[src/rtl/kmeans_regfile.sv]
`default_nettype none
// +--------------------------------------------------------------------------+
// | Module   : kmeans_regfile                                                |
// | Purpose  : Register file and host front-end of the k-means accelerator.  |
// |            Holds GO/STATUS, eight centroid registers, the point-RAM      |
// |            address window and an indirect RAM_DATA port into point RAM.  |
// | Ports    : clk, rst_n (async, active-low)                                |
// |            host : h_sel h_en h_write h_addr h_wdata -> h_rdata h_ready   |
// |                   h_err                                                  |
// |            core : reg_num reg_write core_wdata -> core_rdata, go,         |
// |                   first_ram_addr, last_ram_addr; go_signal, interupt in  |
// |            ram  : ram_addr ram_wdata ram_rdata, active-low strobes       |
// |            irq  : host interrupt (= STATUS.done)                         |
// | Config   : KMEANS_RF_RAM_AUTOINC_EN - RAM_ADDR post-increments after     |
// |            every successful RAM_DATA access                              |
// | Revision : 1.0 - initial release                                         |
// +--------------------------------------------------------------------------+
module kmeans_regfile #(
  parameter int DATA_W = 91,
  parameter int REG_AW = 4,
  parameter int RAM_AW = 9,
  parameter int RAM_W  = 50
) (
  input  logic              clk,
  input  logic              rst_n,
  input  logic              h_sel,
  input  logic              h_en,
  input  logic              h_write,
  input  logic [REG_AW-1:0] h_addr,
  input  logic [DATA_W-1:0] h_wdata,
  output logic [DATA_W-1:0] h_rdata,
  output logic              h_ready,
  output logic              h_err,
  input  logic [REG_AW-1:0] reg_num,
  input  logic              reg_write,
  input  logic [DATA_W-1:0] core_wdata,
  output logic [DATA_W-1:0] core_rdata,
  output logic              go,
  input  logic              go_signal,
  input  logic              interupt,
  output logic [RAM_AW-1:0] first_ram_addr,
  output logic [RAM_AW-1:0] last_ram_addr,
  output logic              irq,
  output logic [RAM_AW-1:0] ram_addr,
  output logic [RAM_W-1:0]  ram_wdata,
  input  logic [RAM_W-1:0]  ram_rdata,
  output logic              ram_wr_en_n,
  output logic              ram_output_en_n,
  output logic              ram_chip_select_n
);

  localparam logic [REG_AW-1:0] c_reg_status   = REG_AW'(0);
  localparam logic [REG_AW-1:0] c_reg_go       = REG_AW'(1);
  localparam logic [REG_AW-1:0] c_reg_cent_lo  = REG_AW'(2);
  localparam logic [REG_AW-1:0] c_reg_cent_hi  = REG_AW'(9);
  localparam logic [REG_AW-1:0] c_reg_ram_addr = REG_AW'(10);
  localparam logic [REG_AW-1:0] c_reg_ram_data = REG_AW'(11);
  localparam logic [REG_AW-1:0] c_reg_first    = REG_AW'(12);
  localparam logic [REG_AW-1:0] c_reg_last     = REG_AW'(13);

  typedef enum logic [1:0] {
    ST_IDLE   = 2'd0,
    ST_RD_REQ = 2'd1,
    ST_RD_CAP = 2'd2,
    ST_WR_REQ = 2'd3
  } state_t;

  state_t              r_state;
  logic                r_done, r_go, r_err, r_int_d;
  logic [DATA_W-1:0]   r_cent [8];
  logic [RAM_AW-1:0]   r_ram_addr, r_first, r_last;
  logic [RAM_W-1:0]    r_ram_wdata, r_cap;
  logic                r_cs_n, r_oe_n, r_we_n;

  logic                w_acc, w_hwr, w_ramdata, w_ram_blk, w_ram_start, w_rsvd;
  logic                w_int_rise, w_core_wr, w_host_cent_wr, w_collide;
  logic [2:0]          w_hidx, w_cidx;

  function automatic logic is_cent(input logic [REG_AW-1:0] a);
    return (a >= c_reg_cent_lo) && (a <= c_reg_cent_hi);
  endfunction

  // Plain register read mux shared by host and core; RAM_DATA and the
  // reserved numbers read as zero here.
  function automatic logic [DATA_W-1:0] read_reg(input logic [REG_AW-1:0] a);
    logic [DATA_W-1:0] v;
    v = '0;
    case (a)
      c_reg_status:   v[2:0] = {r_err, r_go, r_done};
      c_reg_go:       v[0] = r_go;
      c_reg_ram_addr: v[RAM_AW-1:0] = r_ram_addr;
      c_reg_first:    v[RAM_AW-1:0] = r_first;
      c_reg_last:     v[RAM_AW-1:0] = r_last;
      default:        if (is_cent(a)) v = r_cent[3'(a - c_reg_cent_lo)];
    endcase
    return v;
  endfunction

  // A new host access is only accepted while the RAM path is idle; during
  // RAM_DATA wait states the host is holding the same request.
  assign w_acc       = h_sel & h_en & (r_state == ST_IDLE);
  assign w_hwr       = w_acc & h_write;
  assign w_ramdata   = (h_addr == c_reg_ram_data);
  assign w_ram_blk   = go_signal | r_go;
  assign w_ram_start = w_acc & w_ramdata & ~w_ram_blk;
  assign w_rsvd      = (h_addr > c_reg_last);
  assign w_int_rise  = interupt & ~r_int_d;

  assign w_hidx         = 3'(h_addr - c_reg_cent_lo);
  assign w_cidx         = 3'(reg_num - c_reg_cent_lo);
  assign w_core_wr      = reg_write & is_cent(reg_num);
  assign w_host_cent_wr = w_hwr & is_cent(h_addr);
  assign w_collide      = w_core_wr & w_host_cent_wr & (reg_num == h_addr);

  always_comb begin
    h_ready = 1'b0;
    h_err   = 1'b0;
    h_rdata = '0;
    case (r_state)
      ST_RD_CAP: begin
        h_ready = 1'b1;
        h_rdata = DATA_W'(r_cap);
      end
      ST_WR_REQ: h_ready = 1'b1;
      ST_IDLE: begin
        if (w_acc && !w_ram_start) begin
          h_ready = 1'b1;
          h_err   = w_rsvd | w_ramdata;
          if (!h_write && !w_rsvd && !w_ramdata) h_rdata = read_reg(h_addr);
        end
      end
      default: ;
    endcase
  end

  assign core_rdata        = read_reg(reg_num);
  assign go                = r_go;
  assign irq               = r_done;
  assign first_ram_addr    = r_first;
  assign last_ram_addr     = r_last;
  assign ram_addr          = r_ram_addr;
  assign ram_wdata         = r_ram_wdata;
  assign ram_wr_en_n       = r_we_n;
  assign ram_output_en_n   = r_oe_n;
  assign ram_chip_select_n = r_cs_n;

  // Control/status and register storage.
  always_ff @(posedge clk or negedge rst_n) begin
    if (!rst_n) begin
      r_int_d    <= 1'b0;
      r_done     <= 1'b0;
      r_go       <= 1'b0;
      r_err      <= 1'b0;
      r_ram_addr <= '0;
      r_first    <= '0;
      r_last     <= '0;
      for (int i = 0; i < 8; i++) r_cent[i] <= '0;
    end else begin
      r_int_d <= interupt;

      if (w_int_rise) r_done <= 1'b1;
      else if (w_hwr && h_addr == c_reg_status && h_wdata[0]) r_done <= 1'b0;

      // Completion beats a same-cycle host GO write.
      if (w_int_rise) r_go <= 1'b0;
      else if (w_hwr && h_addr == c_reg_go && h_wdata[0]) r_go <= 1'b1;

      if (w_collide || (w_acc && w_ramdata && w_ram_blk)) r_err <= 1'b1;
      else if (w_hwr && h_addr == c_reg_status && h_wdata[2]) r_err <= 1'b0;

      if (w_core_wr) r_cent[w_cidx] <= core_wdata;
      if (w_host_cent_wr && !w_collide) r_cent[w_hidx] <= h_wdata;

      if (w_hwr && h_addr == c_reg_first) r_first <= h_wdata[RAM_AW-1:0];
      if (w_hwr && h_addr == c_reg_last)  r_last  <= h_wdata[RAM_AW-1:0];

      if (w_hwr && h_addr == c_reg_ram_addr) r_ram_addr <= h_wdata[RAM_AW-1:0];
`ifdef KMEANS_RF_RAM_AUTOINC_EN
      // Advance on the completing edge so the address is stable under the strobes.
      else if (r_state == ST_RD_CAP || r_state == ST_WR_REQ)
        r_ram_addr <= r_ram_addr + RAM_AW'(1);
`endif
    end
  end

  // RAM_DATA sequencer with registered, glitch-free strobes.
  always_ff @(posedge clk or negedge rst_n) begin
    if (!rst_n) begin
      r_state     <= ST_IDLE;
      r_cs_n      <= 1'b1;
      r_oe_n      <= 1'b1;
      r_we_n      <= 1'b1;
      r_ram_wdata <= '0;
      r_cap       <= '0;
    end else begin
      case (r_state)
        ST_IDLE: begin
          if (w_ram_start) begin
            r_cs_n <= 1'b0;
            if (h_write) begin
              r_we_n      <= 1'b0;
              r_ram_wdata <= h_wdata[RAM_W-1:0];
              r_state     <= ST_WR_REQ;
            end else begin
              r_oe_n  <= 1'b0;
              r_state <= ST_RD_REQ;
            end
          end
        end
        ST_RD_REQ: begin
          r_cap   <= ram_rdata;
          r_cs_n  <= 1'b1;
          r_oe_n  <= 1'b1;
          r_state <= ST_RD_CAP;
        end
        ST_RD_CAP: r_state <= ST_IDLE;
        ST_WR_REQ: begin
          r_cs_n  <= 1'b1;
          r_we_n  <= 1'b1;
          r_state <= ST_IDLE;
        end
        default: r_state <= ST_IDLE;
      endcase
    end
  end

endmodule
`default_nettype wire

[config.mk]
export PLATFORM = ihp-sg13g2
export DESIGN_NAME = kmeans_regfile
export DESIGN_NICKNAME = d
export VERILOG_FILES = /design/src/rtl/kmeans_regfile.sv
export SDC_FILE = /design/constraint.sdc
export NUM_CORES = 2
export LEC_CHECK = 0
export BUFFER_PORTS_ARGS = -buffer_cell sg13g2_buf_2
export CAP_MARGIN = 20
export CORE_ASPECT_RATIO = 1.1
export CORE_MARGIN = 20
export CORE_UTILIZATION = 40
export CTS_CLUSTER_DIAMETER = 200
export DETAILED_ROUTE_END_ITERATION = 10
export GPL_TIMING_DRIVEN = 0
export PLACE_DENSITY_LB_ADDON = 0.1
export SLEW_MARGIN = 20
export SYNTH_ARGS = -nofsm -noshare
export SYNTH_HDL_FRONTEND = slang
export SYNTH_SLANG_ARGS = --single-unit
[constraint.sdc]
create_clock -name clk -period 2.3 [get_ports clk]
set_clock_uncertainty 0.2 [all_clocks]
set_input_delay 0.345 -clock clk [delete_from_list [all_inputs] [get_ports clk]]
set_output_delay 0.345 -clock clk [all_outputs]
set_load 0.02 [all_outputs]
==> impl_metrics.json <==
{
  "synth-xor-area-share_pct": 0.119,
  "die_x_um": 510,
  "fill_cells": 12600,
  "synthMuxAreaShare_pct": 36.1,
  "yosysUniqueCellTypes": 36,
  "fmax_mhz": 406,
  "synth_area_mm2": 0.0973,
  "syn_nets": 4644,
  "antenna_found_initial": 14,
  "row_count": 136,
  "final-seq-area_mm2": 0.0423,
  "grt_pass1_vias": 45600,
  "clk_pin_slew_ps": 20,
  "max_stage_delay_ps": 300,
  "synth_comb_area_leader": "multiplexers",
  "antenna_left": 0,
  "rr_worst_depth": 10,
  "crit_arrival_ps": 1920,
  "cts_tree": "done",
  "rrSetupSlack_ps": 10,
  "rsz0062_at_grt": "yes",
  "synth_top_area_cell": "dfrbpq_1",
  "drv_fanout": 3,
  "globalplace.congestion": 0.520,
  "worst_path_max_delay_cell": "buf_2",
  "root_buffer": "buf_16",
  "firstDrtPassIters": 6,
  "drc_errors": 0,
  "holdCritStartpoint": "ram_output_en_n",
  "path_cells": "buf_4 > buf_2 > buf_1 > buf_4 > buf_1 > buf_2 > nor2b_1 > a21oi_1 > nor2_2 > buf_8",
  "die_h_um": 557,
  "fin_crit_ps": 2460,
  "multi_input_area_mm2": 0.0468,
  "layout_common_cells": "1542 x mux2_1, 862 x dfrbpq_1, 664 x buf_1, 424 x a22oi_1, 356 x buf_8",
  "synth_top_area_share_pct": 43.5,
  "irDropWorstVdd_mv": 15.0,
  "cts_made_buffers": 125,
  "start_util_pct": 40.3,
  "layout-drive-gt1-share_pct": 22.0,
  "grt_max_degree": 17,
  "dr.first_iter.drc_count": 4833,
  "vias": 46800,
  "core_area_mm2": 0.242,
  "crit_path_end_kind": "output port",
  "setup-violations-final": 126,
  "yosys_register_bits": 864,
  "wire_per_inst_um": 69.4,
  "grt_pass1_wl_um": 515000,
  "min_to": "ram_output_en_n",
  "hold_viol_final": 0,
  "path_class": "in -> out",
  "reg2reg_from": "r_state[1]",
  "power.density_mw_per_mm2": 407,
  "area_delta_synth_final_pct": 29.3,
  "synth.avg_cell_area_um2": 22.1,
  "die_area_mm2": 0.284,
  "finalMaxSlewViolations": 0,
  "yosysSeqAreaShare_pct": 43.5,
  "yosys.area_share.simple_pct": 4.98,
  "min_path_type": "reg -> reg",
  "worst-slew-pin-transition_ps": 706,
  "status": "finished with violations",
  "final_area_mm2": 0.126,
  "min_path_cells": 2,
  "grt.total_usage_pct": 17.6,
  "ios": 514,
  "synth_compound_area_share_pct": 6.60,
  "tap_cells": 0,
  "final_common_cell": "mux2_1",
  "cts.htree.levels": 4,
  "cp_num_buf_inv": 7,
  "postPlaceCellArea_mm2": 0.104,
  "cp_max_fo": 8,
  "timing.final.crit_share_pct": 107,
  "r2r_end": "r_cent[370]",
  "p_leak_uw": 8.56,
  "yosys_warnings": 1,
  "crit_path_start_kind": "primary input",
  "drt-total-wl_um": 400000,
  "critPathTopFamily": "buffers and inverters",
  "clk_latency_ps": 390,
  "gr-total-overflow": 0,
  "slew_headroom_pct": 71.8,
  "max_cap_violations": 0,
  "syn_inst": 4396,
  "viasPerCell": 8.11,
  "dp_hpwl_um": 307000,
  "clockBufferDepth": 3,
  "io_buffers": 324,
  "layout_setup_ws_ps": -165,
  "pre_cts_ws_ps": -1700,
  "nets": 6003,
  "violations": "fanout limit, setup timing",
  "timing.critical_path.required_ps": 1750,
  "clock-sinks": 864,
  "synthTopCellsByArea": "dfrbpq_1 43%, mux2_1 29%, mux4_1 7.3%"
}
[synth_stat cells, drive strengths merged]
cell / number
nand3b: 2
and3: 35
xnor2: 4
and4: 1
mux2: 1543
nor4: 7
and2: 92
nand2: 81
or2: 6
buf: 609
inv: 53
nor2: 75
nor3: 10
a22oi: 424
or3: 2
nor2b: 61
dfrbpq: 864
a221oi: 6
a21o: 37
nand4: 90
a21oi: 53
nand2b: 14
nand3: 49
mux4: 187
o21ai: 87
xor2: 4
[cell type report]
cell class              count  area share [%]
diodes                      7          0.0303
plain buffers             585            8.37
clock buffers             129            4.65
inverters                  53           0.232
multi-input cells        2870            37.2
flip-flops and latches    864            33.6
repair buffers           1256            15.9
[worst max-delay path by stage]
stage                     depth (start not counted)       start     endpoint  slack [ps]
after global routing                             11  r_state[0]  h_rdata[84]        -250
after CTS                                        10  r_state[1]  h_rdata[44]        -270
after detailed placement                         13   h_addr[0]  h_rdata[88]       -1700
after floorplan                                   7   h_addr[1]  h_rdata[69]         390
final                                            10   h_addr[2]  h_rdata[63]        -160
after global placement                            1       rst_n    r_cap[23]      -10530
[cells by family (layout without fill, tap and decap cells)]
group                     count (synthesis)  count (layout)
muxes                                  1730            1730
DFF                                     864             864
buffers and inverters                   662            2023
AOI/OAI and AO/OA                       607             607
and+or+nand+nor                         525             525
xor gates and xnor gates                  8               8
other                                     0               7
[worst register-to-register path, stage delays in order (launching register included)]
cell,delay (ps)
dfrbpq_2,220
or2_1,140
buf_1,100
nor4_2,120
buf_2,220
nand3b_1,130
nor2_1,100
buf_2,130
buf_4,140
buf_1,410
mux2_1,260
[metrics by stage]
step / util, % / hold WS (ps) / std cells / power [uW] / TNS (ps)
3_3_place_gp: 41.5 / 94.2 / 4720 / 37200 / -8552730
2_1_floorplan: - / 61.6 / 4396 / 33300 / 0
3_5_place_dp: 43.2 / 94.9 / 5269 / 36600 / -618650
6_report: 52.1 / 98.7 / 5764 / 51300 / -4190
4_1_cts: 50.2 / 1.71 / 5660 / 50400 / -14720
5_1_grt: 52.1 / 13.2 / 5759 / 52400 / -18030
[state kept, by name (all words and copies together) (netlist names)]
name,flops
first_ram_addr,9
go,1
irq,1
last_ram_addr,9
r_cap,50
r_cent,728
r_err,1
r_int_d,1
r_state,2
ram_addr,9
ram_chip_select_n,1
ram_output_en_n,1
ram_wdata,50
ram_wr_en_n,1
[power breakdown]
group | total, uW | switching [uW] | internal [uW]
Combinational | 10600 | 4220 | 6400
Clock | 13100 | 4980 | 8140
Sequential | 27500 | 2150 | 25400
[routing by layer]
layer   track usage (%)  wire length, um  vias up
Metal3             29.6           185000     2830
Metal1                -                -    20100
Metal5            0.536             4860        -
Metal4             2.65            34300      219
Metal2             38.3           175000    23600
[what timing repair did]
action	in CTS	in global routing
hold endpoints to repair	369	0
setup buffers	124	116
resized for setup	1011	350
pin swaps	197	202
endpoints found under the setup margin	662	594
hold buffers	149	0
(Power assumes the default switching activity.)
